This run uses the ASAP7 PDK with modified .lib files. The gates' delay, capacitance and power values were changed, so the results differ from those of the original ASAP7. The other PDK files (.lef, .gds, wire RC) are unchanged.

`src/rtl/fpu_issue_if.sv`:
```
// Bundle of pipeline request, FPU and writeback signals around the FPU issue sequencer.
// The slave modport is the sequencer's view; the master modport is the surrounding pipeline and FPU.
interface fpu_issue_if;
  logic        req_valid;
  logic        req_ready;
  logic [4:0]  req_op;
  logic [15:0] req_op1;
  logic [15:0] req_op2;
  logic [3:0]  req_rd;
  logic        flush;
  logic        fpu_en;
  logic [4:0]  fpu_instr;
  logic [15:0] fpu_op1;
  logic [15:0] fpu_op2;
  logic [15:0] fpu_result;
  logic        fpu_done;
  logic        wb_valid;
  logic [3:0]  wb_rd;
  logic [15:0] wb_data;
  logic        wb_err;
  logic        busy;
  logic [3:0]  busy_rd;
  logic [7:0]  err_count;

  modport slave (
    input  req_valid, req_op, req_op1, req_op2, req_rd, flush, fpu_result, fpu_done,
    output req_ready, fpu_en, fpu_instr, fpu_op1, fpu_op2,
           wb_valid, wb_rd, wb_data, wb_err, busy, busy_rd, err_count
  );

  modport master (
    output req_valid, req_op, req_op1, req_op2, req_rd, flush, fpu_result, fpu_done,
    input  req_ready, fpu_en, fpu_instr, fpu_op1, fpu_op2,
           wb_valid, wb_rd, wb_data, wb_err, busy, busy_rd, err_count
  );
endinterface

```
`src/rtl/fpu_issue.sv`:
```
// Issue/writeback sequencer in front of the 16-bit FPU: one op in flight, done-or-timeout
// completion, single-cycle tagged writeback pulse.
module fpu_issue #(
  parameter int TIMEOUT = 16
) (
  input logic        clk,
  input logic        reset,
  fpu_issue_if.slave bus
);

  typedef enum logic [1:0] {IDLE, ISSUE, WAIT, WB} state_t;

  state_t      state, state_nxt;
  logic [4:0]  op_q;
  logic [15:0] op1_q, op2_q;
  logic [3:0]  rd_q;
  logic [7:0]  cnt;
  logic [15:0] wb_data_q;
  logic        wb_err_q;
  logic [7:0]  err_count_q;
  logic        ready, accept, legal, timeout;

  assign legal   = (bus.req_op >= 5'h11) && (bus.req_op <= 5'h16);
  assign accept  = bus.req_valid && ready;
  assign timeout = (cnt == 8'(TIMEOUT - 1));

  always_ff @(posedge clk) begin
    if (reset) state <= IDLE;
    else       state <= state_nxt;
  end

  always_comb begin
    state_nxt = state;
    ready     = 1'b0;
    case (state)
      IDLE: begin
        ready = !bus.flush;
        if (accept) state_nxt = legal ? ISSUE : WB;
      end
      // fpu_done is deliberately not looked at here: it may still be high from the last op
      ISSUE:   state_nxt = bus.flush ? IDLE : WAIT;
      WAIT: begin
        if (bus.flush)                     state_nxt = IDLE;
        else if (bus.fpu_done || timeout)  state_nxt = WB;
      end
      WB:      state_nxt = IDLE;
      default: state_nxt = IDLE;
    endcase
  end

  always_ff @(posedge clk) begin
    if (reset) begin
      op_q        <= '0;
      op1_q       <= '0;
      op2_q       <= '0;
      rd_q        <= '0;
      cnt         <= '0;
      wb_data_q   <= '0;
      wb_err_q    <= 1'b0;
      err_count_q <= '0;
    end else begin
      if (accept) begin
        op_q  <= bus.req_op;
        op1_q <= bus.req_op1;
        op2_q <= bus.req_op2;
        rd_q  <= bus.req_rd;
        if (!legal) begin
          wb_data_q <= '0;
          wb_err_q  <= 1'b1;
        end
      end
      if (state == ISSUE) cnt <= '0;
      // done beats timeout when both land on the same edge
      if (state == WAIT && !bus.flush) begin
        if (bus.fpu_done) begin
          wb_data_q <= bus.fpu_result;
          wb_err_q  <= 1'b0;
        end else if (timeout) begin
          wb_data_q <= '0;
          wb_err_q  <= 1'b1;
        end else begin
          cnt <= cnt + 8'd1;
        end
      end
      if (state == WB && !bus.flush && wb_err_q && err_count_q != 8'hff)
        err_count_q <= err_count_q + 8'd1;
    end
  end

  assign bus.req_ready = ready;
  assign bus.fpu_en    = (state == ISSUE) || (state == WAIT);
  assign bus.fpu_instr = op_q;
  assign bus.fpu_op1   = op1_q;
  assign bus.fpu_op2   = op2_q;
  assign bus.wb_valid  = (state == WB);
  assign bus.wb_rd     = (state == WB) ? rd_q : 4'd0;
  assign bus.wb_data   = wb_data_q;
  assign bus.wb_err    = wb_err_q;
  assign bus.busy      = (state != IDLE);
  assign bus.busy_rd   = (state != IDLE) ? rd_q : 4'd0;
  assign bus.err_count = err_count_q;

endmodule

```
`src/flat_wrapper.sv`:
```
// flat-port wrapper written by rule: the top's interface ports become plain ports
module fpu_issue_flat 
#(
  parameter int TIMEOUT = 16
)
  (clk, reset, bus_req_valid, bus_req_op, bus_req_op1, bus_req_op2, bus_req_rd, bus_flush, bus_fpu_result, bus_fpu_done, bus_req_ready, bus_fpu_en, bus_fpu_instr, bus_fpu_op1, bus_fpu_op2, bus_wb_valid, bus_wb_rd, bus_wb_data, bus_wb_err, bus_busy, bus_busy_rd, bus_err_count);
  fpu_issue_if bus_i ();
  input logic clk;
  input logic reset;
  input wire logic [$bits(bus_i.req_valid)-1:0] bus_req_valid;
  input wire logic [$bits(bus_i.req_op)-1:0] bus_req_op;
  input wire logic [$bits(bus_i.req_op1)-1:0] bus_req_op1;
  input wire logic [$bits(bus_i.req_op2)-1:0] bus_req_op2;
  input wire logic [$bits(bus_i.req_rd)-1:0] bus_req_rd;
  input wire logic [$bits(bus_i.flush)-1:0] bus_flush;
  input wire logic [$bits(bus_i.fpu_result)-1:0] bus_fpu_result;
  input wire logic [$bits(bus_i.fpu_done)-1:0] bus_fpu_done;
  output wire logic [$bits(bus_i.req_ready)-1:0] bus_req_ready;
  output wire logic [$bits(bus_i.fpu_en)-1:0] bus_fpu_en;
  output wire logic [$bits(bus_i.fpu_instr)-1:0] bus_fpu_instr;
  output wire logic [$bits(bus_i.fpu_op1)-1:0] bus_fpu_op1;
  output wire logic [$bits(bus_i.fpu_op2)-1:0] bus_fpu_op2;
  output wire logic [$bits(bus_i.wb_valid)-1:0] bus_wb_valid;
  output wire logic [$bits(bus_i.wb_rd)-1:0] bus_wb_rd;
  output wire logic [$bits(bus_i.wb_data)-1:0] bus_wb_data;
  output wire logic [$bits(bus_i.wb_err)-1:0] bus_wb_err;
  output wire logic [$bits(bus_i.busy)-1:0] bus_busy;
  output wire logic [$bits(bus_i.busy_rd)-1:0] bus_busy_rd;
  output wire logic [$bits(bus_i.err_count)-1:0] bus_err_count;
  assign bus_i.req_valid = bus_req_valid;
  assign bus_i.req_op = bus_req_op;
  assign bus_i.req_op1 = bus_req_op1;
  assign bus_i.req_op2 = bus_req_op2;
  assign bus_i.req_rd = bus_req_rd;
  assign bus_i.flush = bus_flush;
  assign bus_i.fpu_result = bus_fpu_result;
  assign bus_i.fpu_done = bus_fpu_done;
  assign bus_req_ready = bus_i.req_ready;
  assign bus_fpu_en = bus_i.fpu_en;
  assign bus_fpu_instr = bus_i.fpu_instr;
  assign bus_fpu_op1 = bus_i.fpu_op1;
  assign bus_fpu_op2 = bus_i.fpu_op2;
  assign bus_wb_valid = bus_i.wb_valid;
  assign bus_wb_rd = bus_i.wb_rd;
  assign bus_wb_data = bus_i.wb_data;
  assign bus_wb_err = bus_i.wb_err;
  assign bus_busy = bus_i.busy;
  assign bus_busy_rd = bus_i.busy_rd;
  assign bus_err_count = bus_i.err_count;
  fpu_issue #(.TIMEOUT(TIMEOUT)) u_core (.clk(clk), .reset(reset), .bus(bus_i));
endmodule
```
`config.mk`:
```
export PLATFORM = asap7
export DESIGN_NAME = fpu_issue_flat
export DESIGN_NICKNAME = d
export VERILOG_FILES = /design/src/rtl/fpu_issue_if.sv /design/src/rtl/fpu_issue.sv /design/src/flat_wrapper.sv
export SDC_FILE = /design/constraint.sdc
export NUM_CORES = 1
export LEC_CHECK = 0
export ABC_AREA = 1
export BUFFER_PORTS_ARGS = -buffer_cell BUFx2_ASAP7_75t_R
export CAP_MARGIN = 40
export CORE_MARGIN = 1
export CORE_UTILIZATION = 55
export CORNER = WC
export CTS_CLUSTER_DIAMETER = 8
export CTS_CLUSTER_SIZE = 30
export DETAILED_ROUTE_END_ITERATION = 16
export GPL_TIMING_DRIVEN = 0
export PLACE_DENSITY_LB_ADDON = 0.08
export SLEW_MARGIN = 40
export SYNTH_ARGS = -nofsm -noshare
export SYNTH_HDL_FRONTEND = slang
export SYNTH_SLANG_ARGS = --single-unit
export WC_NLDM_LIB_FILES = /design/modified/asap7sc7p5t_AO_RVT_SS_nldm_211120.lib /design/modified/asap7sc7p5t_INVBUF_RVT_SS_nldm_220122.lib /design/modified/asap7sc7p5t_OA_RVT_SS_nldm_211120.lib /design/modified/asap7sc7p5t_SIMPLE_RVT_SS_nldm_211120.lib /design/modified/asap7sc7p5t_SEQ_RVT_SS_nldm_220123.lib
```
`constraint.sdc`:
```
# times in ps, capacitances in fF
create_clock -name clk -period 1000 [get_ports clk]
set_input_delay 300 -clock clk [delete_from_list [all_inputs] [get_ports clk]]
set_output_delay 300 -clock clk [all_outputs]
set_load 2 [all_outputs]
```
`asap7_excerpts/config.mk`:
```
# Some lines of asap7/config.mk
# A value set with ?= is a default, which the design's own settings replace.
export DONT_USE_CELLS          = *x1p*_ASAP7* *xp*_ASAP7*
export DONT_USE_CELLS          += SDF* ICG*
export MIN_ROUTING_LAYER       ?= M2
export MIN_CLK_ROUTING_LAYER   ?= M4
export MAX_ROUTING_LAYER       ?= M7
```
`asap7_excerpts/tech.lef`:
```
# Some lines of asap7/lef/asap7_tech_1x_201209.lef
LAYER M1
  TYPE ROUTING ;
  DIRECTION VERTICAL ;
  PITCH 0.036 ;
  WIDTH 0.018 ;
END M1
LAYER M2
  TYPE ROUTING ;
  DIRECTION HORIZONTAL ;
  WIDTH 0.018 ;
  PITCH 0.045 0.036 ;
END M2
LAYER M3
  TYPE ROUTING ;
  DIRECTION VERTICAL ;
  PITCH 0.036 ;
  WIDTH 0.018 ;
END M3
LAYER M4
  TYPE ROUTING ;
  DIRECTION HORIZONTAL ;
  PITCH 0.048 ;
  WIDTH 0.024 ;
END M4
LAYER M5
  TYPE ROUTING ;
  DIRECTION VERTICAL ;
  PITCH 0.048 ;
  WIDTH 0.024 ;
END M5
LAYER M6
  TYPE ROUTING ;
  DIRECTION HORIZONTAL ;
  PITCH 0.064 ;
  WIDTH 0.032 ;
END M6
LAYER M7
  TYPE ROUTING ;
  DIRECTION VERTICAL ;
  PITCH 0.064 ;
  WIDTH 0.032 ;
  TYPE ROUTING ;
  DIRECTION VERTICAL ;
END M7
# Some lines of asap7/lef/asap7sc7p5t_28_R_1x_220121a.lef
SITE asap7sc7p5t
  CLASS CORE ;
  SIZE 0.054 BY 0.270 ;
END asap7sc7p5t
```
`asap7_excerpts/setRC.tcl`:
```
# Some lines of asap7/setRC.tcl
# kohm/um and fF/um, for estimates until the routed wires are extracted.
set_layer_rc -layer M2 -resistance 4.62311E-02 -capacitance 1.84542E-01
set_layer_rc -layer M3 -resistance 3.63251E-02 -capacitance 1.53955E-01
set_layer_rc -layer M4 -resistance 2.03083E-02 -capacitance 1.89434E-01
set_layer_rc -layer M5 -resistance 1.93005E-02 -capacitance 1.71593E-01
set_layer_rc -layer M6 -resistance 1.18619E-02 -capacitance 1.76146E-01
set_layer_rc -layer M7 -resistance 1.25311E-02 -capacitance 1.47030E-01
set_wire_rc -signal -resistance 3.23151E-02 -capacitance 1.73323E-01
set_wire_rc -clock -resistance 5.13971E-02 -capacitance 1.44549E-01
```
`asap7_excerpts/modified/cells.lib`:
```
/* modified .lib: these are not the original PDK's values */
/* Excerpt of the modified library that the flow read. It holds, for a selection of cell families,
   the type with the most instances after synthesis of the first run. Some cells of the worst setup
   path after synthesis of the first run are included. Some of that path's arcs have their delay
   table, with only the index points near the path's slews and loads. Further tables are examples,
   with their first few index points only. All files have the units and conditions of the first.
   Everything else is left out. */
/* /design/modified/asap7sc7p5t_AO_RVT_SS_nldm_211120.lib (modified) */
library (asap7sc7p5t_AO_RVT_SS_nldm_211120) {
  delay_model : table_lookup;
  capacitive_load_unit (1,ff);
  leakage_power_unit : "1pW";
  time_unit : "1ps";
  voltage_unit : "1V";
  nom_voltage : 0.63;
  lu_table_template (delay_template_7x7_x1) {
    variable_1 : input_net_transition;
    variable_2 : total_output_net_capacitance;
  }
  cell (AOI21x1_ASAP7_75t_R) {
    area : 0.11664;
    leakage_power () {
      value : 777.771;
    }
    pin (Y) {
      direction : output;
      function : "(!A1 * !B) + (!A2 * !B)";
      max_capacitance : 23.04;
      timing () {
        related_pin : "A1";
        timing_sense : negative_unate;
        timing_type : combinational;
        cell_rise (delay_template_7x7_x1) {
          index_1 ("5, 10, 20");
          index_2 ("0.36, 0.72");
          values ( \
            "9.99693, 12.0372", \
            "10.9837, 13.0389", \
            "12.8512, 15.0067" \
          );
        }
      }
    }
    pin (A1) {
      direction : input;
      capacitance : 1.08092;
    }
    pin (A2) {
      direction : input;
      capacitance : 0.92962;
    }
    pin (B) {
      direction : input;
      capacitance : 1.11967;
    }
  }
}
/* /design/modified/asap7sc7p5t_INVBUF_RVT_SS_nldm_220122.lib (modified) */
library (asap7sc7p5t_INVBUF_RVT_SS_nldm_211120) {
  lu_table_template (delay_template_7x7_x1) {
    variable_1 : input_net_transition;
    variable_2 : total_output_net_capacitance;
  }
  power_lut_template (power_template_7x7_x1) {
    variable_1 : input_transition_time;
    variable_2 : total_output_net_capacitance;
  }
  cell (BUFx2_ASAP7_75t_R) {
    area : 0.0729;
    leakage_power () {
      value : 792.078;
    }
    pin (Y) {
      direction : output;
      function : "A";
      max_capacitance : 92.16;
      timing () {
        related_pin : "A";
        timing_sense : positive_unate;
        timing_type : combinational;
        cell_rise (delay_template_7x7_x1) {
          index_1 ("5, 10, 20");
          index_2 ("1.44, 2.88, 5.76");
          values ( \
            "18.5494, 22.5756, 29.9177", \
            "19.9912, 24.0355, 31.302", \
            "22.7217, 26.7295, 34.0783" \
          );
        }
      }
    }
    pin (A) {
      direction : input;
      capacitance : 0.6078;
    }
  }
  cell (INVx1_ASAP7_75t_R) {
    area : 0.04374;
    leakage_power () {
      value : 297.006;
    }
    pin (Y) {
      direction : output;
      function : "!A";
      max_capacitance : 46.08;
      timing () {
        related_pin : "A";
        timing_sense : negative_unate;
        timing_type : combinational;
        cell_rise (delay_template_7x7_x1) {
          index_1 ("5, 10");
          index_2 ("2.88, 5.76");
          values ( \
            "21.0133, 37.2367", \
            "22.6082, 38.8085" \
          );
        }
      }
      internal_power () {
        related_pin : "A";
        rise_power (power_template_7x7_x1) {
          index_1 ("5, 10");
          index_2 ("0.72, 1.44");
          values ( \
            "0.0834142, 0.0847019", \
            "0.0810297, 0.0828652" \
          );
        }
      }
    }
    pin (A) {
      direction : input;
      capacitance : 0.613492;
    }
  }
  cell (INVx3_ASAP7_75t_R) {
    area : 0.0729;
    pin (Y) {
      direction : output;
      function : "!A";
      max_capacitance : 92.16;
      timing () {
        related_pin : "A";
        timing_sense : negative_unate;
        timing_type : combinational;
        cell_rise (delay_template_7x7_x1) {
          index_1 ("10, 20");
          index_2 ("2.88, 5.76");
          values ( \
            "11.2603, 16.7946", \
            "14.5189, 19.9334" \
          );
        }
      }
    }
    pin (A) {
      direction : input;
      capacitance : 1.7407;
    }
  }
}
/* /design/modified/asap7sc7p5t_OA_RVT_SS_nldm_211120.lib (modified) */
library (asap7sc7p5t_OA_RVT_SS_nldm_211120) {
  lu_table_template (delay_template_7x7_x1) {
    variable_1 : input_net_transition;
    variable_2 : total_output_net_capacitance;
  }
  power_lut_template (power_template_7x7_x1) {
    variable_1 : input_transition_time;
    variable_2 : total_output_net_capacitance;
  }
  cell (OA21x2_ASAP7_75t_R) {
    area : 0.10206;
    leakage_power () {
      value : 973.315;
    }
    pin (Y) {
      direction : output;
      function : "(A1 * B) + (A2 * B)";
      max_capacitance : 92.16;
      timing () {
        related_pin : "A1";
        timing_sense : positive_unate;
        timing_type : combinational;
        cell_rise (delay_template_7x7_x1) {
          index_1 ("5, 10");
          index_2 ("1.44, 2.88");
          values ( \
            "32.3111, 38.5195", \
            "33.9494, 40.1663" \
          );
        }
      }
      internal_power () {
        related_pin : "B";
        when : "(!A1 * A2)";
        rise_power (power_template_7x7_x1) {
          index_1 ("5, 10, 20");
          index_2 ("1.44, 2.88");
          values ( \
            "0.105994, 0.11065", \
            "0.104511, 0.109003", \
            "0.102006, 0.106074" \
          );
        }
      }
    }
    pin (A1) {
      direction : input;
      capacitance : 0.574566;
    }
    pin (A2) {
      direction : input;
      capacitance : 0.608075;
    }
    pin (B) {
      direction : input;
      capacitance : 0.595401;
    }
  }
}
/* /design/modified/asap7sc7p5t_SIMPLE_RVT_SS_nldm_211120.lib (modified) */
library (asap7sc7p5t_SIMPLE_RVT_SS_nldm_211120) {
  lu_table_template (delay_template_7x7_x1) {
    variable_1 : input_net_transition;
    variable_2 : total_output_net_capacitance;
  }
  cell (AND2x2_ASAP7_75t_R) {
    area : 0.08748;
    leakage_power () {
      value : 1264.74;
    }
    pin (Y) {
      direction : output;
      function : "(A * B)";
      max_capacitance : 92.16;
      timing () {
        related_pin : "A";
        timing_sense : positive_unate;
        timing_type : combinational;
        cell_rise (delay_template_7x7_x1) {
          index_1 ("5, 10, 20");
          index_2 ("1.44, 2.88");
          values ( \
            "37.3977, 44.8964", \
            "39.2823, 46.7772", \
            "42.7444, 50.216" \
          );
        }
      }
    }
    pin (A) {
      direction : input;
      capacitance : 0.501196;
    }
    pin (B) {
      direction : input;
      capacitance : 0.549235;
    }
  }
  cell (NAND2x1_ASAP7_75t_R) {
    area : 0.08748;
    leakage_power () {
      value : 407.96;
    }
    pin (Y) {
      direction : output;
      function : "(!A) + (!B)";
      max_capacitance : 46.08;
    }
    pin (A) {
      direction : input;
      capacitance : 0.897152;
    }
    pin (B) {
      direction : input;
      capacitance : 0.896711;
    }
  }
  cell (NAND2x2_ASAP7_75t_R) {
    area : 0.1458;
    pin (Y) {
      direction : output;
      function : "(!A) + (!B)";
      max_capacitance : 92.16;
      timing () {
        related_pin : "A";
        timing_sense : negative_unate;
        timing_type : combinational;
        cell_fall (delay_template_7x7_x1) {
          index_1 ("40, 80");
          index_2 ("1.44, 2.88, 5.76");
          values ( \
            "15.7363, 19.3759, 25.7065", \
            "19.9927, 24.7432, 32.5876" \
          );
        }
      }
    }
    pin (A) {
      direction : input;
      capacitance : 1.73748;
    }
    pin (B) {
      direction : input;
      capacitance : 1.85362;
    }
  }
  cell (NOR2x1_ASAP7_75t_R) {
    area : 0.08748;
    leakage_power () {
      value : 730.366;
    }
    pin (Y) {
      direction : output;
      function : "(!A * !B)";
      max_capacitance : 46.08;
      timing () {
        related_pin : "A";
        timing_sense : negative_unate;
        timing_type : combinational;
        cell_rise (delay_template_7x7_x1) {
          index_1 ("5, 10");
          index_2 ("0.72, 1.44, 2.88");
          values ( \
            "18.5465, 24.7311, 36.9654", \
            "20.7171, 26.9477, 39.2322" \
          );
        }
      }
    }
    pin (A) {
      direction : input;
      capacitance : 1.22227;
    }
    pin (B) {
      direction : input;
      capacitance : 1.24235;
    }
  }
  cell (OR3x1_ASAP7_75t_R) {
    area : 0.08748;
    leakage_power () {
      value : 709.027;
    }
    pin (Y) {
      direction : output;
      function : "(A) + (B) + (C)";
      max_capacitance : 46.08;
      timing () {
        related_pin : "A";
        timing_sense : positive_unate;
        timing_type : combinational;
        cell_rise (delay_template_7x7_x1) {
          index_1 ("5, 10");
          index_2 ("0.72, 1.44");
          values ( \
            "15.7857, 19.7847", \
            "17.2167, 21.2355" \
          );
        }
      }
    }
    pin (A) {
      direction : input;
      capacitance : 0.774342;
    }
    pin (B) {
      direction : input;
      capacitance : 0.720373;
    }
    pin (C) {
      direction : input;
      capacitance : 0.721108;
    }
  }
  cell (XOR2x2_ASAP7_75t_R) {
    area : 0.16038;
    leakage_power () {
      value : 1777.43;
    }
    pin (Y) {
      direction : output;
      function : "(A * !B) + (!A * B)";
      max_capacitance : 92.16;
      timing () {
        related_pin : "A";
        timing_sense : positive_unate;
        timing_type : combinational;
        when : "!B";
        cell_rise (delay_template_7x7_x1) {
          index_1 ("5, 10");
          index_2 ("1.44, 2.88");
          values ( \
            "43.0875, 51.0515", \
            "44.9874, 52.9344" \
          );
        }
      }
    }
    pin (A) {
      direction : input;
      capacitance : 0.999761;
    }
    pin (B) {
      direction : input;
      capacitance : 1.06336;
    }
  }
}
/* /design/modified/asap7sc7p5t_SEQ_RVT_SS_nldm_220123.lib (modified) */
library (asap7sc7p5t_SEQ_RVT_SS_nldm_220123) {
  lu_table_template (delay_template_7x7) {
    variable_1 : input_net_transition;
    variable_2 : total_output_net_capacitance;
  }
  power_lut_template (passive_power_template_7x1) {
    variable_1 : input_transition_time;
  }
  cell (DFFHQNx1_ASAP7_75t_R) {
    area : 0.2916;
    leakage_power () {
      value : 1920.43;
    }
    pin (QN) {
      direction : output;
      function : "IQN";
      max_capacitance : 46.08;
      timing () {
        related_pin : "CLK";
        timing_sense : non_unate;
        timing_type : rising_edge;
        cell_rise (delay_template_7x7) {
          index_1 ("5, 10");
          index_2 ("0.72, 1.44");
          values ( \
            "55.8037, 61.9931", \
            "57.2674, 63.4526" \
          );
        }
      }
    }
    pin (CLK) {
      direction : input;
      capacitance : 0.46897;
      internal_power () {
        when : "(!D * !QN)";
        fall_power (passive_power_template_7x1) {
          index_1 ("5, 10, 20");
          values ( \
            "0.550588, 0.548023, 0.543024" \
          );
        }
      }
    }
    pin (D) {
      direction : input;
      capacitance : 0.550962;
    }
    ff (IQN,IQNN) {
      clocked_on : "CLK";
      next_state : "!D";
    }
  }
}
```
(results with the modified .lib)
* After elaboration in Yosys (flattened, before gate mapping) *
Cells that the tools add are included.
W data, S select, Z words.

word-level totals
  input bits = 62
  ROM bits = 0
  memories = 0
  bits in latches = 0
  word-level logic and storage cells = 55
  register bits = 76
  RAM bits = 0
  output and inout port bits = 74

cells by class
  equal/unequal tests = 7
  multiplexer cells = 23
  bitwise gates (word level) = 0
  reductions and logical operators = 12
  multipliers = 0
  shift-type cells = 0
  magnitude comparators = 2
  divide/modulo/power cells = 0
  $add $sub $neg = 2

operators with widths
  kind                   count
  $mux W16               5
  $mux W8                4
  $add A8 B1 Y8 const B  2
  $mux W2                5
  $eq A8 B4 Y1 const B   1
  $mux W4                2
  $ne A8 B8 Y1 const B   1
  $pmux W2 S4            1
  $logic_and A1 B1 Y1    6
  $mux W1                6
  $ge A5 B5 Y1 const B   1
  $le A5 B5 Y1 const B   1
  $eq A2 B2 Y1 const B   2
  $ne A3 B2 Y1 const B   1
  $eq A2 B1 Y1 const B   1
  $logic_not A2 Y1       1
  $logic_or A1 B1 Y1     2
  $ne A2 B1 Y1 const B   1
  $reduce_and A2 Y1      1
  $reduce_bool A2 Y1     1
  $logic_not A1 Y1       1

* Depth between registers and ports, before layout *
Gate-level depths: netlist of the first run.

  depth in word-level cells = 7
  depth in mapped cells = 11
  mapped depth without buffers = 10

* Worst setup path after synthesis of the first run *
Ideal clock, no wire load.

  path type = input -> output
  start point = input port bus_flush
  end point = output port bus_req_ready
  path buffers = 0
  stages = 3
  required time = 700.0 ps
  setup slack = 343.6 ps
  data arrival time = 356.4 ps
  cell sequence = INVx1 NAND2x2 INVx3

on the way
  longest elaborated chain between the ends = 2

ends and longest elaborated chain
  item                line                RTL
  start: declaration  flat_wrapper.sv:15  input wire logic [$bits(bus_i.flush)-1:0] bus_flush;
  $logic_not A1 Y1    fpu_issue.sv:37     ready = !bus.flush;
  $mux W1             fpu_issue.sv:35     case (state)
  end: declaration    flat_wrapper.sv:18  output wire logic [$bits(bus_i.req_ready)-1:0] bus_req_ready;

Every way passes these cells.

* Final worst setup path of the first run *
Ends and elaborated chain as after synthesis.

* Use of the excerpt's cells after synthesis of the first run *
instances and area
  cell              count  area (um^2)
  INVx1             109    4.768
  DFFHQNx1          76     22.162
  OA21x2            76     7.757
  NAND2x1           50     4.374
  AOI21x1           35     4.082
  OR3x1             15     1.312
  BUFx2             9      0.656
  NAND2x2           7      1.021
  NOR2x1            6      0.525
  AND2x2            5      0.437
  INVx3             3      0.219
  XOR2x2            2      0.321
  other types (14)  62     8.690
  all cells         455    56.323

* Cell delays on the worst setup path before layout of the first run *
Ideal clock, no wire load.

start of the path
  path type = input -> output
  arrival at the input port = 300.0 ps

arc by arc
  cell     timing arc  transitions   slew at the input (ps)  fanout  load (fF)  cell delay (ps)  arrival at the output (ps)
  INVx1    A to Y      fall to rise  0.0                     4       3.68       23.9             323.9
  NAND2x2  A to Y      rise to fall  49.0                    1       1.74       17.5             341.4
  INVx3    A to Y      fall to rise  15.9                    2       3.85       15.0             356.4

at the end point
  data arrival time = 356.4 ps
  required time = 700.0 ps
  setup slack = 343.6 ps

(results with the modified .lib)
==> reports/results.ini, run 1 <==
[synth]
ys_types=26
syn_nets=517
synth_area_leaders=DFFHQNx1 (39%), OA21x2 (14%), INVx1 (8.5%)
yosys_warnings=1
synthAdderAreaFrac_pct=0
synth_ff_type=DFFHQNx1
synth.top_cell.area_share_pct=39.3
syn_area_per_cell_sq_um=0.124
async_flop_share_pct=0
syn_area_sq_um=56.3
synth_cells=455
synth_comb_area_leader=compound AO/OA/AOI/OAI gates
seq_area_frac_synth_pct=39.3
yosysMostFrequentCell=INVx1
synth.top_cells.by_count=INVx1 (109), DFFHQNx1 (76), OA21x2 (76)
yosysTopAreaCell=DFFHQNx1
synth_compound_area_share_pct=25.0
ys_ff_latch=76
synth-xor-area-share_pct=0.570
synthSimpleGateAreaFrac_pct=20.5

[clock_network]
cts_resized=0
cts_root_buf=BUFx2
cts_hold_buf=0
clock_path_buffers=2
clkLatencyLatePin_ps=76
cts_setup_buffers=0
cts_sinks=76
cts.clk_slew.worst_paths_ps=44
cts_inserted_buffers=9
tritoncts=done
htree_num_levels=3

[drt]
vias=4057
antenna_left=0
totalWireLength_um=1100
first_pass_iters=3
drt_iter0_markers=91
wl_per_cell_um=1.61
drc_errors=0
vias_per_cell=5.97

[worst_hold_path]
hold_depth=1
min_from=u_core.bus.err_count[7]
worstHoldPathType=flip-flop to flip-flop
min_to=u_core.bus.err_count[6]

[setup_path]
reg2reg_to=u_core.bus.wb_data[7]
critPathCaptureType=primary output
r2r_start=u_core.cnt[0]
critical_path_required_ps=700
cp_data_arrival_time_ps=416
worstSetupPathType=input pin to primary output
reg2reg_slack_ps=614
critPathLaunchType=input pin
crit_fanout=4
r2r_cells=11

[global_routing]
grt_first_pass_wirelength_um=1800
grt-ovfl-total=0
grt_max_degree=13
track_usage_pct=9.37
grt_pass1_vias=4230

[timing]
tns_ps=0
hold_viol_final=0
skew_ps=7.27
worstMarginPinSlew_ps=136
slew_headroom_pct=57.5
maxSlewViolCount=0
max_clock_freq_ghz=1.40
period_minus_slack_ps=716
rsz0062_at_grt=no
setup_viol=0
period_share_pct=71.6

[floorplanning]
ios=136
rows=37
initial_core_util_pct=56.1
die_width_um=12.1
fp.dieH_um=12.1
die-area_sq_um=147
core_area_sq_um=100

[power_and_ir_drop]
switchingPower_mw=0.0804
p_seq_share_pct=45.4
switching_share_pct=32.4
ir_drop_v=0.00139
power_leakage_nw=424
p_clk_share_pct=19.2
p_int_mw=0.167
p_per_area_nw_per_um2=3540
p_comb_share_pct=35.4

[run]
drv_cap=0

[finish]
fillers=583
synthToLayoutAreaGrowth_pct=24.2
drive_gt1_share_pct=45.8
post-route-util_pct=69.7
fin_cells=679
multi_input_comb_area_sq_um=26.0
seq_area_sq_um=22.2
antennaDiodeCount=0
finalNetCount=662

[placed_design]
dp_hpwl_um=875
place_congestion=0.544
io_buffers=134
dp_cells=663

[outcome]
status=finished clean

-- final cells by class --
type / instances / area share (%)
clock buffer: 15 / 2.31
inverter: 118 / 7.71
multi-input combinational: 239 / 37.1
buffer: 22 / 4.02
tap: 74 / 3.08
timing repair buffer: 134 / 14.0
clock inverter: 1 / 0.146
sequential: 76 / 31.7
-- metal layers --
layer  GRT usage, %  wire length (um)  part of all wire (%)  up-vias
M7                0                 0                     0        -
M6                0                 0                     0        0
M5             5.11                82                   7.5        0
M4             4.67               111                    10       85
M3             18.4               513                    47      209
M2             18.0               389                    36     2066
M1                -                 -                     -     1697
-- kinds of logic after synthesis --
kind of cell	count (synthesis)
AND/OR/NAND/NOR	108
buffers and inverters	140
flip-flops	76
AO/OA/AOI/OAI	129
XOR/XNOR	2
-- worst max-delay path by stage --
stage	from	endpoint	slack, ps	depth (start not counted)
floorplan	bus_flush	bus_req_ready	344	3
global placement	bus_flush	bus_req_ready	284	5
detailed placement	bus_flush	bus_req_ready	283	5
CTS	bus_flush	bus_req_ready	283	5
global route	bus_flush	bus_req_ready	278	5
finish	bus_flush	bus_req_ready	284	5
-- cell usage in the layout (no fill, tap or decap), types with 6 or more instances in the layout --
cell type,synthesis,layout
NOR2x1,6,6
NAND3x1,23,23
AOI21x1,35,35
NAND2x2,7,7
OR3x1,15,15
BUFx2,9,154
NAND2x1,50,50
OA21x2,76,76
DFFHQNx1,76,76
INVx1,109,109
-- through the flow --
stage	total power [mW]	setup WS, ps	hold slack (ps)	area, sq um
after floorplan	0.182	344	68.4	56.3
after global placement	0.204	284	71.0	68.2
after detailed placement	0.204	283	72.1	68.2
after CTS	0.249	283	66.7	70.0
after global routing	0.255	278	72.7	70.0
final	0.248	284	66.6	70.0
-- sequential cells by signal (all words and copies together), names as in the netlist --
register              cells
u_core.rd_q               4
u_core.bus.wb_err         1
u_core.bus.fpu_op1       16
u_core.cnt                8
u_core.bus.wb_data       16
u_core.state              2
u_core.bus.err_count      8
u_core.bus.fpu_op2       16
u_core.bus.fpu_instr      5
-- critical path, cell delays in order --
cell	delay [ps]
BUFx2	22
INVx1	28
NAND2x2	25
INVx3	13
BUFx2	27
-- power groups by stage --
stage	Sequential, mW	Clock, mW	Combinational, mW
global route	0.113	0.0502	0.0921
detailed placement	0.116	0	0.0880
finish	0.112	0.0476	0.0877
floorplan	0.116	0	0.0660
CTS	0.113	0.0481	0.0885
global placement	0.116	0	0.0874
Power figures use the tool's default switching activity.
==> inputs of run 2 (changes only) <==
--- a/config.mk
+++ b/config.mk
@@ -5,11 +5,11 @@
 export SDC_FILE = /design/constraint.sdc
 export NUM_CORES = 1
 export LEC_CHECK = 0
-export ABC_AREA = 1
+export ABC_AREA = 0
 export BUFFER_PORTS_ARGS = -buffer_cell BUFx2_ASAP7_75t_R
 export CAP_MARGIN = 40
 export CORE_MARGIN = 1
-export CORE_UTILIZATION = 55
+export CORE_UTILIZATION = 47
 export CORNER = WC
 export CTS_CLUSTER_DIAMETER = 8
 export CTS_CLUSTER_SIZE = 30
==> constraint.sdc (replaced) <==
# times in ps, capacitances in fF
create_clock -name clk -period 650 [get_ports clk]
set_input_delay 195 -clock clk [delete_from_list [all_inputs] [get_ports clk]]
set_output_delay 195 -clock clk [all_outputs]
set_load 2 [all_outputs]
(results with the modified .lib)
==> run 2 against run 1 <==
Power rose by 1.3%; clock skew is 0.61 ps higher; highest routed layer unchanged; clock power is 39% higher; count of clock-buffer cells in the layout is 3 lower; setup slack got worse by 150 ps; sequential power is 29% higher; wire length rose by 4.9%; via count grew 0.76%; sequential cell count unchanged; first-iteration DRC count fell by 2.2%; synthesized cell count shrank 10%; critical endpoint unchanged.
==> reports/results.ini, run 2 <==
[finish]
antennaDiodeCount=0
drive_gt1_share_pct=49.6
synthToLayoutAreaGrowth_pct=26.0
multi_input_comb_area_sq_um=24.2
seq_area_sq_um=22.2
fin_cells=635
finalNetCount=616
final_cell_mix=BUFx2 (167), INVx1 (76), DFFHQNx1 (76)
final_common_cell=BUFx2
post-route-util_pct=61.2
fillers=604

[synth]
yosysTopAreaCell=DFFHQNx1
syn_area_per_cell_sq_um=0.128
synth.top_cell.area_share_pct=42.5
synth.top_cells.by_count=DFFHQNx1 (76), INVx1 (76), OA211x2 (45)
ys_types=30
seq_area_frac_synth_pct=42.5
synth_area_leaders=DFFHQNx1 (42%), OA211x2 (10%), INVx1 (6.4%)
synth_ff_type=DFFHQNx1
syn_nets=470
synth_cells=408
ys_ff_latch=76
syn_area_sq_um=52.2
yosys_warnings=1
async_flop_share_pct=0

[power_and_ir_drop]
ir_drop_v=0.00190
p_total_mw=0.251
p_comb_share_pct=16.3
p_seq_share_pct=57.3
p_per_area_nw_per_um2=3820
p_int_mw=0.184
switching_share_pct=26.4
p_clk_share_pct=26.4
switchingPower_mw=0.0663
power_leakage_nw=418

[drt]
drt_iter0_markers=89
first_pass_iters=4
drc_errors=0
vias=4088
vias_per_cell=6.44
wl_per_cell_um=1.81
antenna_left=0
totalWireLength_um=1150

[timing]
max_clock_freq_ghz=1.94
worstMarginPinSlew_ps=103
rsz0062_at_grt=no
tns_ps=0
setup_viol=0
period_minus_slack_ps=517
setup_slack_ps=133
skew_ps=7.88
hold_viol_final=0
slew_headroom_pct=67.8
maxSlewViolCount=0
period_share_pct=79.5

[setup_path]
worstSetupPathType=input pin to primary output
crit_family=buffers and inverters
path_buf_inv=3
crit_slowest_cell=AND2x2
critPathCaptureType=primary output
max_stage_delay_ps=45
worstPathCellList=BUFx2, INVx1, AND2x2, BUFx2
critPathLaunchType=input pin
cp_data_arrival_time_ps=322
crit_fanout=6
crit_top_cell=BUFx2
critical_path_required_ps=455

[global_routing]
grt_first_pass_wirelength_um=1790
grt_pass1_vias=3928
track_usage_pct=8.88
grt-ovfl-total=0
grt_max_degree=14

[placed_design]
preCtsSetupSlack_ps=132
place_congestion=0.545
dp_cells=619
dp_hpwl_um=876
io_buffers=135

[clock_network]
cts_hold_buf=0
cts_inserted_buffers=9
cts_setup_buffers=0
tritoncts=done
htree_num_levels=3
cts_sinks=76
cts.clk_slew.worst_paths_ps=48
clock_path_buffers=2
cts_root_buf=BUFx2
clkLatencyLatePin_ps=78
cts_resized=0

[floorplanning]
die_width_um=12.5
rows=38
fp.dieH_um=12.5
initial_core_util_pct=48.5
ios=136
core_area_sq_um=107
die-area_sq_um=157

[outcome]
status=finished clean

[run]
drv_cap=0

[worst_hold_path]
worstHoldPathType=flip-flop to flip-flop

-- run 2: cell count changes after synthesis, moves of 15 or more --
cell     previous run  this run
AO221x1             0        17
AOI21x1            35        20
OR2x2               1        35
NAND2x1            50        30
NAND3x1            23         2
INVx1             109        76
OA21x2             76         6
OA211x2             5        45
-- run 2: cell families (layout without fill, tap and decap cells) --
| family | Yosys count | after routing | synth area share [%] |
|---|---|---|---|
| AND/OR/NAND/NOR | 126 | 126 | 22.9 |
| buffers and inverters | 104 | 255 | 11.1 |
| AO/OA/AOI/OAI | 100 | 100 | 22.9 |
| flip-flops | 76 | 76 | 42.5 |
| XOR/XNOR | 2 | 2 | 0.615 |
-- run 2: path summary, 6_finish.rpt --
path | start | end | slack, ps | cells past startpoint
setup reg to reg | u_core.cnt[1] | u_core.cnt[5] | 254 | 5
hold reg to reg | u_core.bus.err_count[2] | u_core.bus.err_count[2] | 74 | 1
hold / removal | u_core.bus.err_count[2] | u_core.bus.err_count[2] | 74 | 1
setup / recovery | bus_flush | bus_req_ready | 133 | 4
-- run 2: layout make-up --
type,instances,share of cell area [%]
multi-input combinational,228,36.9
sequential,76,33.7
timing repair buffer,135,15.0
inverter,77,5.17
buffer,27,3.64
tap,76,3.37
clock buffer,12,1.73
clock inverter,4,0.554
-- run 2: power groups by stage --
| stage | logic, mW | clock network (mW) | registers [mW] |
|---|---|---|---|
| final | 0.0409 | 0.0663 | 0.144 |
| after global routing | 0.0431 | 0.0711 | 0.144 |
| after CTS | 0.0414 | 0.0676 | 0.144 |
| after detailed placement | 0.0412 | 0 | 0.149 |
| after global placement | 0.0411 | 0 | 0.149 |
| after floorplan | 0.0259 | 0 | 0.149 |
-- run 2: stage by stage --
stage | hold slack (ps) | instance area [sq um]
global route | 79.2 | 65.7
detailed placement | 74.6 | 64.2
CTS | 73.9 | 65.7
finish | 74.4 | 65.7
floorplan | 70.9 | 52.2
global placement | 74.0 | 64.2
-- run 2: worst reg2reg max path, stage delays in order (launching register included) --
cell and delay, ps:
DFFHQNx1 67, BUFx2 38, OR4x1 55, OR5x2 90, XOR2x2 78, AND3x1 49
-- run 2: layer usage --
metal	vias up	wire length, um	GRT usage, %	part of all wire [%]
M1	1653	-	-	-
M2	2093	427	20.0	37
M3	262	476	15.7	41
M4	80	164	4.35	14
M5	0	80	4.09	7.0
M6	0	0	0	0
M7	-	0	0	0
==> inputs of run 3 (changes only) <==
--- a/config.mk
+++ b/config.mk
@@ -9,7 +9,7 @@
 export BUFFER_PORTS_ARGS = -buffer_cell BUFx2_ASAP7_75t_R
 export CAP_MARGIN = 40
 export CORE_MARGIN = 1
-export CORE_UTILIZATION = 47
+export CORE_UTILIZATION = 52
 export CORNER = WC
 export CTS_CLUSTER_DIAMETER = 8
 export CTS_CLUSTER_SIZE = 30
==> constraint.sdc (replaced) <==
# times in ps, capacitances in fF
create_clock -name clk -period 480 [get_ports clk]
set_input_delay 144 -clock clk [delete_from_list [all_inputs] [get_ports clk]]
set_output_delay 144 -clock clk [all_outputs]
set_load 2 [all_outputs]
(results with the modified .lib)
==> run 3 against run 2 <==
Critical path depth stayed put; clock skew is 0.36 ps lower; non-clock buffer count stayed put; combinational power is 35% higher; clock power is 43% higher; critical path type is now flip-flop to primary output; largest cell class unchanged.
==> reports/results.ini, run 3 (synthesis results as in run 2) <==
[drt]
drc_errors=0
vias=4087
drt_iter0_markers=137
wl_per_cell_um=1.77
first_pass_iters=4
vias_per_cell=6.48
antenna_left=0
totalWireLength_um=1120

[setup_path]
r2r_cells=5
worstSetupPathType=flip-flop to primary output
critPathCapture=bus_req_ready
critPathCaptureType=primary output
critPathLaunchType=flip-flop
r2r_start=u_core.cnt[1]
critPathLaunch=u_core.state[1]
crit_fanout=8
reg2reg_to=u_core.cnt[5]
cp_data_arrival_time_ps=313
critical_path_required_ps=336
reg2reg_slack_ps=85

[global_routing]
grt-ovfl-total=0
grt_max_degree=13
track_usage_pct=9.54
grt_pass1_vias=3819
grt_first_pass_wirelength_um=1810

[finish]
final_cell_area_sq_um=65.8
seq_area_sq_um=22.2
finalNetCount=616
final_cell_mix=BUFx2 (167), INVx1 (76), DFFHQNx1 (76)
fin_cells=631
synthToLayoutAreaGrowth_pct=26.0
drive_gt1_share_pct=49.6
final_common_cell=BUFx2
fillers=580
antennaDiodeCount=0
post-route-util_pct=67.7
multi_input_comb_area_sq_um=24.2

[clock_network]
tritoncts=done
clkLatencyLatePin_ps=76
cts_inserted_buffers=9
cts_sinks=76
cts_resized=0
clock_path_buffers=2
cts_setup_buffers=0
cts_root_buf=BUFx2
cts.clk_slew.worst_paths_ps=46
cts_hold_buf=0
htree_num_levels=3

[outcome]
status=finished clean

[timing]
maxSlewViolCount=0
worstMarginPinSlew_ps=99.2
hold_viol_final=0
slew_headroom_pct=69.0
max_clock_freq_ghz=2.19
period_share_pct=95.2
setup_slack_ps=23.0
tns_ps=0
rsz0062_at_grt=no
skew_ps=7.52
setup_viol=0
period_minus_slack_ps=457

[floorplanning]
initial_core_util_pct=53.7
die_width_um=12.0
core_area_sq_um=97.1
ios=136
fp.dieH_um=12.0
die-area_sq_um=144
rows=36

[placed_design]
io_buffers=135
place_congestion=0.550
dpl_cell_area_sq_um=64.1
preCtsSetupSlack_ps=24.0
dp_hpwl_um=867
dp_cells=615

[worst_hold_path]
hold_depth=1
worstHoldPathType=flip-flop to flip-flop

[power_and_ir_drop]
ir_drop_v=0.00222
p_per_area_nw_per_um2=5250
power_leakage_nw=419

[run]
drv_cap=0

## run 3: stage by stage
stage,hold slack [ps],total power [mW]
after global placement,74.4,0.257
after detailed placement,75.8,0.258
after CTS,74.9,0.347
final,74.9,0.345
after floorplan,70.9,0.237
after global routing,78.3,0.355
## run 3: where the power goes
| group | internal [mW] | switching (mW) |
|---|---|---|
| Sequential | 0.192 | 0.00316 |
| Clock | 0.0422 | 0.0528 |
| Combinational | 0.0251 | 0.0298 |
## run 3: layout make-up
type	count	area share [%]
tap	72	3.19
sequential	76	33.7
multi-input combinational	228	36.8
clock buffer	14	2.26
inverter	77	5.17
buffer	27	3.64
timing repair buffer	135	15.0
clock inverter	2	0.244
## run 3: worst min-delay path by stage
stage / startpoint / endpoint
finish: u_core.bus.err_count[2] / u_core.bus.err_count[2]
floorplan: u_core.bus.err_count[2] / u_core.bus.err_count[2]
CTS: u_core.bus.err_count[2] / u_core.bus.err_count[2]
detailed placement: u_core.bus.err_count[2] / u_core.bus.err_count[2]
global route: u_core.bus.err_count[2] / u_core.bus.err_count[2]
global placement: u_core.bus.err_count[2] / u_core.bus.err_count[2]
## run 3: critical path, cell delays in order (launching register included)
cell	delay, ps
DFFHQNx1	73
BUFx6f	27
AND2x4	57
AND2x2	53
BUFx2	26
## run 3: routing by layer
layer  global-route usage (%)  routed length (um)  share of wire (%)  vias up
M4                       3.67                 135                 12       73
M2                       22.8                 439                 39     2063
M3                       16.4                 471                 42      298
M5                       4.49                  73                6.5        0
M7                          0                   0                  0        -
M6                          0                   0                  0        0
M1                          -                   -                  -     1653
